===== config.mk =====
export PLATFORM = ihp-sg13g2
export DESIGN_NAME = key_event_gen
export DESIGN_NICKNAME = d
export VERILOG_FILES = /design/src/rtl/key_event_gen.sv
export SDC_FILE = /design/constraint.sdc
export NUM_CORES = 1
export LEC_CHECK = 0
export BUFFER_PORTS_ARGS = -buffer_cell sg13g2_buf_2
export CORE_MARGIN = 20
export CORE_UTILIZATION = 53
export CTS_CLUSTER_DIAMETER = 50
export DETAILED_ROUTE_END_ITERATION = 10
export HOLD_SLACK_MARGIN = 0.05
export PLACE_DENSITY_LB_ADDON = 0.08
export SYNTH_ARGS = -nofsm -noshare
export SYNTH_HDL_FRONTEND = slang
export SYNTH_SLANG_ARGS = --single-unit

===== constraint.sdc =====
create_clock -name clk_i -period 1.2 [get_ports clk_i]
set_clock_uncertainty 0.1 [all_clocks]
set_input_delay 0.12 -clock clk_i [delete_from_list [all_inputs] [get_ports clk_i]]
set_output_delay 0.12 -clock clk_i [all_outputs]
set_load 0.02 [all_outputs]

===== src/rtl/key_event_gen.sv =====
// Turns the debounced key level into PRESS / RELEASE / LONG / REPEAT events held in a
// single-entry valid/ready output register. Define KEY_AUTOREPEAT_EN to enable REPEAT events.
module key_event_gen #(
   parameter int unsigned LONG_CYC   = 50_000_000,
   parameter int unsigned REPEAT_CYC = 10_000_000,
   parameter int unsigned CNT_W      = 26
) (
   input  logic       clk_i,
   input  logic       rst_i,
   input  logic       db_level_i,
   input  logic       event_ready_i,
   input  logic       ovf_clr_i,
   output logic       event_valid_o,
   output logic [1:0] event_code_o,
   output logic       overflow_o,
   output logic [1:0] state_o
);

   typedef enum logic [1:0] {
      ST_IDLE = 2'd0,
      ST_HELD = 2'd1,
      ST_LONG = 2'd2
   } state_t;

   localparam logic [1:0] EV_PRESS   = 2'd0;
   localparam logic [1:0] EV_RELEASE = 2'd1;
   localparam logic [1:0] EV_LONG    = 2'd2;
   localparam logic [CNT_W-1:0] LONG_TC = CNT_W'(LONG_CYC - 32'd1);
`ifdef KEY_AUTOREPEAT_EN
   localparam logic [1:0] EV_REPEAT  = 2'd3;
   localparam logic [CNT_W-1:0] REP_TC = CNT_W'(REPEAT_CYC - 32'd1);
`endif

   state_t           state_r;
   logic [CNT_W-1:0] cnt_r;
   logic             ev_gen_s;
   logic [1:0]       ev_code_s;
   logic             drop_s;

   // Event decode: release wins over any terminal count reached in the same cycle.
   always_comb begin
      ev_gen_s  = 1'b0;
      ev_code_s = EV_PRESS;
      case (state_r)
         ST_IDLE: begin
            if (db_level_i) begin
               ev_gen_s  = 1'b1;
               ev_code_s = EV_PRESS;
            end else begin
               ev_gen_s  = 1'b0;
            end
         end
         ST_HELD: begin
            if (!db_level_i) begin
               ev_gen_s  = 1'b1;
               ev_code_s = EV_RELEASE;
            end else if (cnt_r == LONG_TC) begin
               ev_gen_s  = 1'b1;
               ev_code_s = EV_LONG;
            end else begin
               ev_gen_s  = 1'b0;
            end
         end
         ST_LONG: begin
            if (!db_level_i) begin
               ev_gen_s  = 1'b1;
               ev_code_s = EV_RELEASE;
`ifdef KEY_AUTOREPEAT_EN
            end else if (cnt_r == REP_TC) begin
               ev_gen_s  = 1'b1;
               ev_code_s = EV_REPEAT;
`endif
            end else begin
               ev_gen_s  = 1'b0;
            end
         end
         default: begin
            ev_gen_s  = 1'b0;
            ev_code_s = EV_PRESS;
         end
      endcase
      drop_s = ev_gen_s & event_valid_o & ~event_ready_i;
   end

   // State, hold counter and the single-entry event register.
   always_ff @(posedge clk_i or negedge rst_i) begin
      if (!rst_i) begin
         state_r       <= ST_IDLE;
         cnt_r         <= '0;
         event_valid_o <= 1'b0;
         event_code_o  <= 2'd0;
         overflow_o    <= 1'b0;
      end else begin
         case (state_r)
            ST_IDLE: begin
               cnt_r <= '0;
               if (db_level_i) begin
                  state_r <= ST_HELD;
               end else begin
                  state_r <= ST_IDLE;
               end
            end
            ST_HELD: begin
               if (!db_level_i) begin
                  state_r <= ST_IDLE;
                  cnt_r   <= '0;
               end else if (cnt_r == LONG_TC) begin
                  state_r <= ST_LONG;
                  cnt_r   <= '0;
               end else begin
                  cnt_r   <= cnt_r + 1'b1;
               end
            end
            ST_LONG: begin
               if (!db_level_i) begin
                  state_r <= ST_IDLE;
                  cnt_r   <= '0;
`ifdef KEY_AUTOREPEAT_EN
               end else if (cnt_r == REP_TC) begin
                  cnt_r   <= '0;
               end else begin
                  cnt_r   <= cnt_r + 1'b1;
               end
`else
               end else begin
                  cnt_r   <= '0;
               end
`endif
            end
            default: begin
               state_r <= ST_IDLE;
               cnt_r   <= '0;
            end
         endcase

         // A new event replaces the pending one only if the slot is free or being drained.
         if (ev_gen_s && (!event_valid_o || event_ready_i)) begin
            event_valid_o <= 1'b1;
            event_code_o  <= ev_code_s;
         end else if (!ev_gen_s && event_ready_i) begin
            event_valid_o <= 1'b0;
         end else begin
            event_valid_o <= event_valid_o;
         end

         if (drop_s) begin
            overflow_o <= 1'b1;
         end else if (ovf_clr_i) begin
            overflow_o <= 1'b0;
         end else begin
            overflow_o <= overflow_o;
         end
      end
   end

   assign state_o = state_r;

endmodule


==> impl_metrics.csv, run 1 <==
group,metric,value,unit
status,status,"finished, violations left",
status,violations,"setup timing",
sta,setup_ws,-74.9,ps
cells_and_area,stdcell_area,3680,um2
logic_synthesis,yosys_warnings,1,
drt,viasPerCell,5.72,
drt,wl_metal4,77,um
floorplan,initial_core_util,57.8,%
sta,finalHoldViolCount,0,
sta,grt_setup_unrepaired,"yes",
cts,cts_root_buf,"buf_4",
critical_path,crit_required,1200,ps
drt,drc,0,
cts,numCtsBuffers,9,
run,drv_cap,0,
power_and_ir_drop,p_leak,0.105,uW
cells_and_area,post_route_cells_drive_above_1_share,25.1,%
logic_synthesis,syn_avg_cell_area,18.3,um2
cts,clkTransAtPathRegs,40,ps
sta,fin_crit,1270,ps
cts,htreeDepth,3,
critical_path,crit_buf_inv,3,
cts,clk_latency,220,ps
cts,cts_tree,"built",
drt,first_iter_violations,54,
sta,tightestPinTransition,246,ps
logic_synthesis,synthDistinctLibCells,27,
critical_path,critPathSlowestCell,"dfrbpq_2",
critical_path,setup.worst_path.start_class,"flip-flop",
place,io_buffers,10,
cells_and_area,areaGrowthSynthToFinish,27.5,%
drt,drt-total-wl,5.00,mm
cts,clock_sinks,32,
critical_path,critPathKind,"flip-flop to flip-flop",
sta,finalMaxSlewViolations,0,
floorplan,die_x,114,um
floorplan,die_h,114,um
global_route,grt_max_degree,9,
logic_synthesis,syn_nets,163,
cells_and_area,nFillCells,213,
floorplan,coreArea,5000,um2
sta,setup_viol_count_final,21,
place,gp_congestion,0.464,
drt,metal2_length,2.89,mm
sta,slew_headroom,90.2,%
drt,ant_nets,0,
sta,period_share,106,%
drt,via_count,1344,
power_and_ir_drop,power_density,585,nW/um2
logic_synthesis,netlist_instances,158,
critical_path,max_stage_delay,180,ps
floorplan,dieArea,13000,um2
critical_path,crit_arrival,1270,ps
critical_path,crit_fanout,5,
cts,clockBufferDepth,2,
cells_and_area,layout_common_cells,"buf_1 (46), dfrbpq_1 (27), nor2_1 (21)",
power_and_ir_drop,finalPower,2150,uW
global_route,grt_pass1_wl,7.98,mm
critical_path,path_cells,"buf_1 > nand4_1 > buf_2 > nor4_2 > buf_2 > nand4_1 > xor2_1 > nor2_1",
logic_synthesis,netlist_area,2890,um2
logic_synthesis,ys_seq_area_share,54.3,%
sta,max_freq,0.784,GHz
floorplan,rows,18,
floorplan,io_pins,11,
drt,wl_per_cell,21.3,um
global_route,gr-total-overflow,0,
min_path,hold_path_class,"input pin to flip-flop",
critical_path,endpoint_kind,"flip-flop",
sta,fanout_violations,0,
drt,first_pass_iters,4,
place,dpl_cell_area,3240,um2
cells_and_area,diodes,0,
cells_and_area,nets,236,
cells_and_area,final_common_cell,"buf_1",
drt,metal3_length,2.02,mm
global_route,grt_usage,5.81,%
power_and_ir_drop,peakVddDrop,0.00407,V
global_route,grt_pass1_vias,1333,
critical_path,crit_family,"simple AND/OR/NAND/NOR gates",
place,hpwl,3.56,mm
logic_synthesis,ys_ff_latch,32,
global_route,grt_antenna_before_repair,0,
floorplan,taps,0,
-- what timing repair did --
action                                  4_1_cts  5_1_grt
hold endpoints to repair                      3        0
endpoints found under the setup margin       18       23
gates resized for setup                      18       11
pin swaps                                    19       14
setup buffers                                 3        8
hold buffers                                  2        0
-- layer usage --
| layer | vias to the layer above | track usage [%] | part of all wire, % |
|---|---|---|---|
| Metal1 | 717 | - | - |
| Metal2 | 602 | 16.1 | 58 |
| Metal3 | 23 | 8.18 | 40 |
| Metal4 | 2 | 0 | 1.5 |
| Metal5 | - | 0 | 0.36 |
-- Yosys cell counts, drive strengths merged --
| master | n | area share, % |
|---|---|---|
| dfrbpq | 32 | 54 |
| nor2 | 30 | 7.9 |
| xor2 | 19 | 9.6 |
| nand3 | 14 | 4.4 |
| nand2 | 12 | 3.0 |
| nand4 | 10 | 3.8 |
| xnor2 | 7 | 3.5 |
| buf | 4 | 2.1 |
| nand2b | 4 | 1.3 |
| nor3 | 4 | 1.5 |
| nor4 | 3 | 1.9 |
| o21ai | 3 | 0.94 |
| a21oi | 2 | 0.63 |
| and4 | 2 | 1.0 |
| inv | 2 | 0.38 |
| nor2b | 2 | 0.63 |
| or2 | 2 | 0.63 |
| a21o | 1 | 0.44 |
| a22oi | 1 | 0.38 |
| and2 | 1 | 0.31 |
| and3 | 1 | 0.44 |
| nand3b | 1 | 0.44 |
| or4 | 1 | 0.50 |
-- worst min-delay path: cells and delay by family --
family,cells,cell delay (ps)
AND/OR/NAND/NOR,2,190
buffers and inverters,1,60
-- stage by stage --
step | worst slack (ps) | TNS (ps) | util (%) | cells | hold slack [ps]
floorplan | -1.45 | -1.45 | - | 158 | 106
global route | -167 | -2590 | 73.7 | 235 | 84.0
global placement | -64.0 | -451 | 64.9 | 207 | 178
CTS | -72.1 | -589 | 71.2 | 227 | 79.1
detailed placement | -89.0 | -436 | 64.9 | 207 | 184
finish | -74.9 | -899 | 73.7 | 235 | 90.3
-- cell families (layout without fill, tap and decap cells) --
logic type	Yosys count	after routing	synth area share, %
and+or+nand+nor	87	87	27.7
DFF	32	32	54.3
xor gates and xnor gates	26	26	13.1
AOI/OAI and AO/OA	7	7	2.39
buffers and inverters	6	83	2.51
-- report_power, final --
group	internal [uW]	switching [uW]
combinational	42.5	56.3
clock	330	263
sequential	1450	8.41
-- final cells by class --
class                   count  area, um2  share of cell area (%)
flip-flops and latches     32       1580                    42.8
multi-input cells         120       1320                    35.7
repair buffers             66        604                    16.4
clock buffers              15        174                    4.73
inverters                   2       10.9                   0.296
-- registers in the layout, indices dropped and copies added, names as in the netlist --
name	flops
event_code_o	2
state_o	2
cnt_r	26
event_valid_o	1
overflow_o	1
-- worst paths after layout --
kind | start | end | slack (ps) | cells past startpoint
setup / recovery | cnt_r[2] | cnt_r[22] | -70 | 8
hold / removal | event_ready_i | event_valid_o | 90 | 3
setup reg to reg | cnt_r[2] | cnt_r[22] | -70 | 8
hold reg to reg | overflow_o | overflow_o | 190 | 2
max in group asynchronous | rst_i | cnt_r[22] | 660 | 2
min in group asynchronous | rst_i | cnt_r[13] | 140 | 2
Note: power is estimated with default switching activity, not from simulation.
==> run 2: changes to the inputs <==
ABC_AREA = 1   (was not set)
CORE_UTILIZATION = 52   (was 53)
==> impl_metrics.csv, run 2 <==
group,metric,value,unit
sta,grt_setup_unrepaired,"yes",
cells_and_area,diodes,0,
drt,via_count,1557,
critical_path,critPathKind,"flip-flop to flip-flop",
critical_path,crit_fanout,4,
cts,clkTransAtPathRegs,40,ps
cells_and_area,nets,277,
critical_path,endpoint_kind,"flip-flop",
global_route,busiest_layer,"Metal2",
status,violations,"setup timing",
logic_synthesis,syn_avg_cell_area,16.0,um2
logic_synthesis,synthDistinctLibCells,19,
floorplan,coreArea,4900,um2
status,status,"finished, violations left",
cells_and_area,final_common_cell,"buf_1",
place,hpwl,3.64,mm
cells_and_area,areaGrowthSynthToFinish,39.8,%
floorplan,taps,0,
global_route,metal3_usage,8.86,%
place,dp_slack,-462,ps
floorplan,die_h,112,um
power_and_ir_drop,p_comb_share,6.3,%
floorplan,io_pins,11,
logic_synthesis,yosysTopAreaCell,"dfrbpq_1",
cts,clk_latency,220,ps
power_and_ir_drop,peakVddDrop,0.00364,V
power_and_ir_drop,finalPower,2240,uW
run,drv_cap,0,
floorplan,initial_core_util,55.4,%
global_route,grt_pass1_wl,8.86,mm
global_route,grt_antenna_before_repair,0,
floorplan,die_x,112,um
global_route,use_metal4,0,%
logic_synthesis,syn_nets,175,
drt,wl_per_cell,19.3,um
cts,htreeDepth,3,
cells_and_area,layout_common_cells,"buf_1 (75), dfrbpq_1 (31), inv_1 (21), nor2_1 (21), buf_2 (18)",
cells_and_area,regMostFlops,"cnt_r",
critical_path,crit_required,1200,ps
floorplan,rows,18,
global_route,gr-total-overflow,0,
logic_synthesis,synthTopCellsByCount,"dfrbpq_1 (32), inv_1 (28), nor2_1 (24)",
drt,drt-total-wl,5.35,mm
power_and_ir_drop,pwr-share-seq,66.6,%
cts,cts_root_buf,"buf_4",
logic_synthesis,yosysMostFrequentCell,"dfrbpq_1",
logic_synthesis,ys_seq_area_share,57.8,%
cells_and_area,multi_input_area,1100,um2
cts,numCtsBuffers,9,
sta,setup_viol_count_final,24,
power_and_ir_drop,swShare,16.3,%
logic_synthesis,netlist_top_cells_area,"dfrbpq_1 (58%), nor2_1 (6.4%), nor3_1 (6.4%)",
cells_and_area,final-seq-area,1570,um2
global_route,use_metal2,18.4,%
drt,viasPerCell,5.62,
critical_path,setup.worst_path.start_class,"flip-flop",
sta,fanout_violations,0,
power_and_ir_drop,power_density,590,nW/um2
power_and_ir_drop,p_switching,364,uW
global_route,grt_usage,6.48,%
sta,slew_headroom,91.7,%
place,io_buffers,10,
logic_synthesis,synth_flop_cell,"dfrbpq_1",
sta,tns,-6820,ps
power_and_ir_drop,p_leak,0.0921,uW
sta,period_share,141,%
global_route,grt_max_degree,9,
sta,max_freq,0.593,GHz
sta,tightestPinTransition,209,ps
logic_synthesis,yosys_warnings,1,
drt,ant_nets,0,
critical_path,crit_arrival,1690,ps
drt,first_pass_iters,4,
floorplan,dieArea,12600,um2
power_and_ir_drop,clkPwrFrac,27.1,%
logic_synthesis,ys_ff_latch,32,
cells_and_area,post_route_cells_drive_above_1_share,23.5,%
sta,finalHoldViolCount,0,
cells_and_area,nFillCells,207,
logic_synthesis,synth_top_cell_area_share,57.8,%
cts,cts_tree,"built",
sta,fin_crit,1690,ps
logic_synthesis,netlist_instances,170,
power_and_ir_drop,p_int,1880,uW
place,gp_congestion,0.465,
sta,setup_ws,-486,ps
sta,finalMaxSlewViolations,0,
logic_synthesis,netlist_area,2710,um2
min_path,hold_path_class,"input pin to flip-flop",
drt,first_iter_violations,115,
cells_and_area,largest_register_ffs,26,
global_route,grt_pass1_vias,1510,
cts,clockBufferDepth,2,
cts,clock_sinks,32,
drt,drc,0,
-- run 2: changes by cell type in the layout (fill, tap and decap cells not counted), moves of 5 or more --
cell     previous run  this run
nor3_2              3        11
nand2_1             8        14
nand3_1            14         4
nand4_1            10         5
inv_2               0         6
xnor2_1             7         1
nor2_2              9         3
xor2_1             19         0
inv_1               2        21
nor3_1              1        12
buf_1              46        75
-- run 2: logic make-up after synthesis --
| group | after synthesis | share of synthesized area, % |
|---|---|---|
| AOI/OAI and AO/OA | 13 | 4.34 |
| xor gates and xnor gates | 1 | 0.535 |
| buffers and inverters | 29 | 5.88 |
| DFF | 32 | 57.8 |
| muxes | 1 | 0.668 |
| and+or+nand+nor | 94 | 30.8 |
-- run 2: final timing paths --
| kind | startpoint | endpoint | slack (ps) | cells past startpoint |
|---|---|---|---|---|
| worst max register to register | cnt_r[1] | cnt_r[24] | -490 | 12 |
| min in group asynchronous | rst_i | cnt_r[23] | 400 | 2 |
| worst max-delay path | cnt_r[1] | cnt_r[24] | -490 | 12 |
| worst min-delay path | db_level_i | cnt_r[24] | 80 | 5 |
| max in group asynchronous | rst_i | cnt_r[10] | 290 | 4 |
| worst min register to register | event_code_o[1] | event_code_o[1] | 200 | 2 |
-- run 2: repair_timing --
| item | CTS | global route |
|---|---|---|
| gates resized for setup | 21 | 15 |
| pin swaps | 10 | 4 |
| setup endpoints to repair | 24 | 32 |
| hold endpoints to repair | 7 | 0 |
| setup buffers | 13 | 8 |
| hold buffers | 4 | 0 |
-- run 2: layout make-up --
class,instances,share of cell area [%]
Clock buffer,16,4.78
Inverter,28,4.45
Multi-Input combinational cell,109,29.1
Sequential cell,32,41.4
Timing Repair Buffer,92,20.3
-- run 2: stage by stage --
| step | instance area [um2] | instances | hold WS [ps] | utilization [%] |
|---|---|---|---|---|
| 6_report | 3790 | 277 | 81.5 | 77.4 |
| 5_1_grt | 3790 | 277 | 75.5 | 77.4 |
| 4_1_cts | 3720 | 275 | 66.9 | 76.0 |
| 3_5_place_dp | 3280 | 244 | 188 | 67.0 |
| 3_3_place_gp | 3280 | 244 | 167 | 67.0 |
| 2_1_floorplan | 2730 | 170 | 101 | - |
-- run 2: layer usage --
metal   wire length [um]  up-vias
Metal5                 0        -
Metal1                 -      788
Metal2              3000      714
Metal4               343        0
Metal3              2000       55
-- run 2: critical path: stages (launching register included) --
cell      delay (ps)
dfrbpq_1         190
nand2_2           60
nor3_2            80
nand4_1          150
nor3_2           110
nand4_1          170
nor3_2           130
nand4_1          120
buf_2            110
nor3_2           140
buf_1            110
o21ai_1           60
nor2b_1           50
-- run 2: power by group through the flow --
stage	clock [uW]	combinational [uW]	sequential, uW
CTS	622	138	1490
global placement	0	125	1510
global route	678	155	1490
finish	608	141	1490
detailed placement	0	128	1510
floorplan	0	45.7	1520
==> run 3: changes to the inputs <==
ABC_CLOCK_PERIOD_IN_PS = 1200   (was not set)
CELL_PAD_IN_SITES_DETAIL_PLACEMENT = 0   (was not set)
CELL_PAD_IN_SITES_GLOBAL_PLACEMENT = 1   (was not set)
CORE_UTILIZATION = 42   (was 52)
==> impl_metrics.csv, run 3 (synthesized netlist as in run 2, its figures left out) <==
group,metric,value,unit
status,status,"finished, violations left",
status,violations,"setup timing",
place,hpwl,3.60,mm
critical_path,r2r_setup_slack,-530,ps
cts,clkTransAtPathRegs,40,ps
cts,cts_tree,"built",
critical_path,cp_common_cell,"nor3_2",
min_path,min-delay-start,"overflow_o",
cells_and_area,regMostFlops,"cnt_r",
place,dp.cells,239,
drt,drt-total-wl,5.18,mm
sta,period_share,144,%
sta,fin_crit,1730,ps
floorplan,initial_core_util,44.8,%
power_and_ir_drop,power_density,598,nW/um2
power_and_ir_drop,p_comb_share,6.0,%
power_and_ir_drop,p_leak,0.159,uW
cts,htreeDepth,3,
cells_and_area,fin_cells,272,
sta,fanout_violations,0,
place,gp_congestion,0.464,
min_path,whs_path_depth,2,
sta,slew_headroom,90.5,%
critical_path,crit_required,1200,ps
critical_path,critPathKind,"flip-flop to flip-flop",
power_and_ir_drop,clkPwrFrac,27.3,%
critical_path,r2r-start,"cnt_r[1]",
drt,ant_nets,0,
power_and_ir_drop,peakVddDrop,0.00467,V
critical_path,crit_arrival,1730,ps
sta,grt_setup_unrepaired,"yes",
cts,clockBufferDepth,2,
sta,setup_ws,-528,ps
critical_path,path_cells,"nand2_2 > nor3_2 > nand4_1 > nor3_2 > nand4_1 > nor3_2 > nand4_1 > nor3_2 > nand2_2 > nand2_2 > nor2b_2",
cts,clock_sinks,32,
floorplan,dieArea,14500,um2
cells_and_area,nets,272,
power_and_ir_drop,p_int,1870,uW
cts,cts_root_buf,"buf_4",
sta,max_freq,0.579,GHz
run,drv_cap,0,
global_route,grt_max_degree,9,
sta,finalHoldViolCount,0,
global_route,grt_pass1_vias,1404,
drt,via_count,1442,
cts,numCtsBuffers,9,
power_and_ir_drop,pwr-share-seq,66.7,%
min_path,hold_path_class,"flip-flop to flip-flop",
critical_path,setup.worst_path.start_class,"flip-flop",
critical_path,r2r-end,"cnt_r[25]",
cells_and_area,diodes,0,
drt,wl_per_cell,19.0,um
global_route,grt_antenna_before_repair,0,
global_route,grt_pass1_wl,8.09,mm
critical_path,crit_family,"simple AND/OR/NAND/NOR gates",
power_and_ir_drop,p_switching,363,uW
critical_path,crit_fanout,4,
drt,drc,0,
place,dpl_cell_area,3240,um2
floorplan,die_x,120,um
power_and_ir_drop,swShare,16.2,%
cts,clk_latency,230,ps
floorplan,io_pins,11,
critical_path,critPathSlowestCell,"dfrbpq_2",
floorplan,coreArea,6060,um2
critical_path,crit_buf_inv,0,
sta,setup_viol_count_final,24,
drt,first_pass_iters,4,
critical_path,max_stage_delay,190,ps
cells_and_area,stdcell_area,3740,um2
floorplan,taps,0,
global_route,gr-total-overflow,0,
cells_and_area,largest_register_ffs,26,
sta,tightestPinTransition,238,ps
cells_and_area,post_route_cells_drive_above_1_share,23.5,%
min_path,whs_endpoint,"overflow_o",
critical_path,ff2ff_path_depth,11,
floorplan,rows,20,
drt,first_iter_violations,48,
sta,finalMaxSlewViolations,0,
global_route,grt_usage,5.23,%
place,io_buffers,10,
cells_and_area,layout_common_cells,"buf_1 (71), dfrbpq_1 (29), inv_1 (23)",
cells_and_area,final_common_cell,"buf_1",
critical_path,endpoint_kind,"flip-flop",
drt,viasPerCell,5.30,
floorplan,die_h,120,um
cells_and_area,areaGrowthSynthToFinish,37.6,%
## run 3: cell types whose count changed in the layout (fill, tap and decap cells not counted), sizes merged
cell  delta
buf      -5
## run 3: worst max-delay path by stage
| stage | startpoint | endpoint | depth (start not counted) |
|---|---|---|---|
| floorplan | cnt_r[1] | cnt_r[25] | 11 |
| global placement | cnt_r[1] | cnt_r[25] | 11 |
| detailed placement | cnt_r[2] | cnt_r[25] | 11 |
| CTS | cnt_r[1] | cnt_r[25] | 11 |
| global route | cnt_r[1] | cnt_r[25] | 11 |
| finish | cnt_r[1] | cnt_r[25] | 11 |
## run 3: tightest hold or removal path: stages, from the launching register on
cell and delay [ps]:
dfrbpq_1 180, inv_1 30, o21ai_1 50
## run 3: layer usage
layer | up-vias | track usage (%) | wire, um
Metal4 | 0 | 0 | 121
Metal2 | 640 | 13.6 | 2960
Metal3 | 23 | 8.06 | 2100
Metal1 | 779 | - | -
Metal5 | - | 0 | 0
## run 3: power groups by stage
stage	combinational, uW	clock (uW)	sequential, uW
6_report	134	611	1490
4_1_cts	135	632	1490
2_1_floorplan	45.7	0	1520
5_1_grt	149	683	1490
3_5_place_dp	126	0	1510
3_3_place_gp	125	0	1510
## run 3: timing repair
action / 4_1_cts / 5_1_grt
setup buffers: 4 / 14
endpoints found under the hold margin: 8 / 0
pin swaps: 3 / 12
hold buffers: 4 / 0
setup endpoints to repair: 23 / 24
gates resized for setup: 7 / 28
## run 3: stage by stage
stage / power, uW / TNS (ps) / setup WS (ps) / utilization, % / hold slack (ps)
after CTS: 2260 / -6400 / -482 / 58.5 / 195
after global routing: 2320 / -10180 / -652 / 61.6 / 209
after floorplan: 1570 / -7000 / -720 / - / 101
after global placement: 1630 / -5840 / -415 / 53.5 / 167
after detailed placement: 1630 / -6990 / -485 / 53.5 / 167
final: 2240 / -7750 / -528 / 61.6 / 191
## run 3: area by class of cell
type	count	area, um2
timing repair buffer	87	717
fill	342	2320
multi-input combinational	109	1100
sequential	32	1570
clock buffer	16	181
inverter	28	165
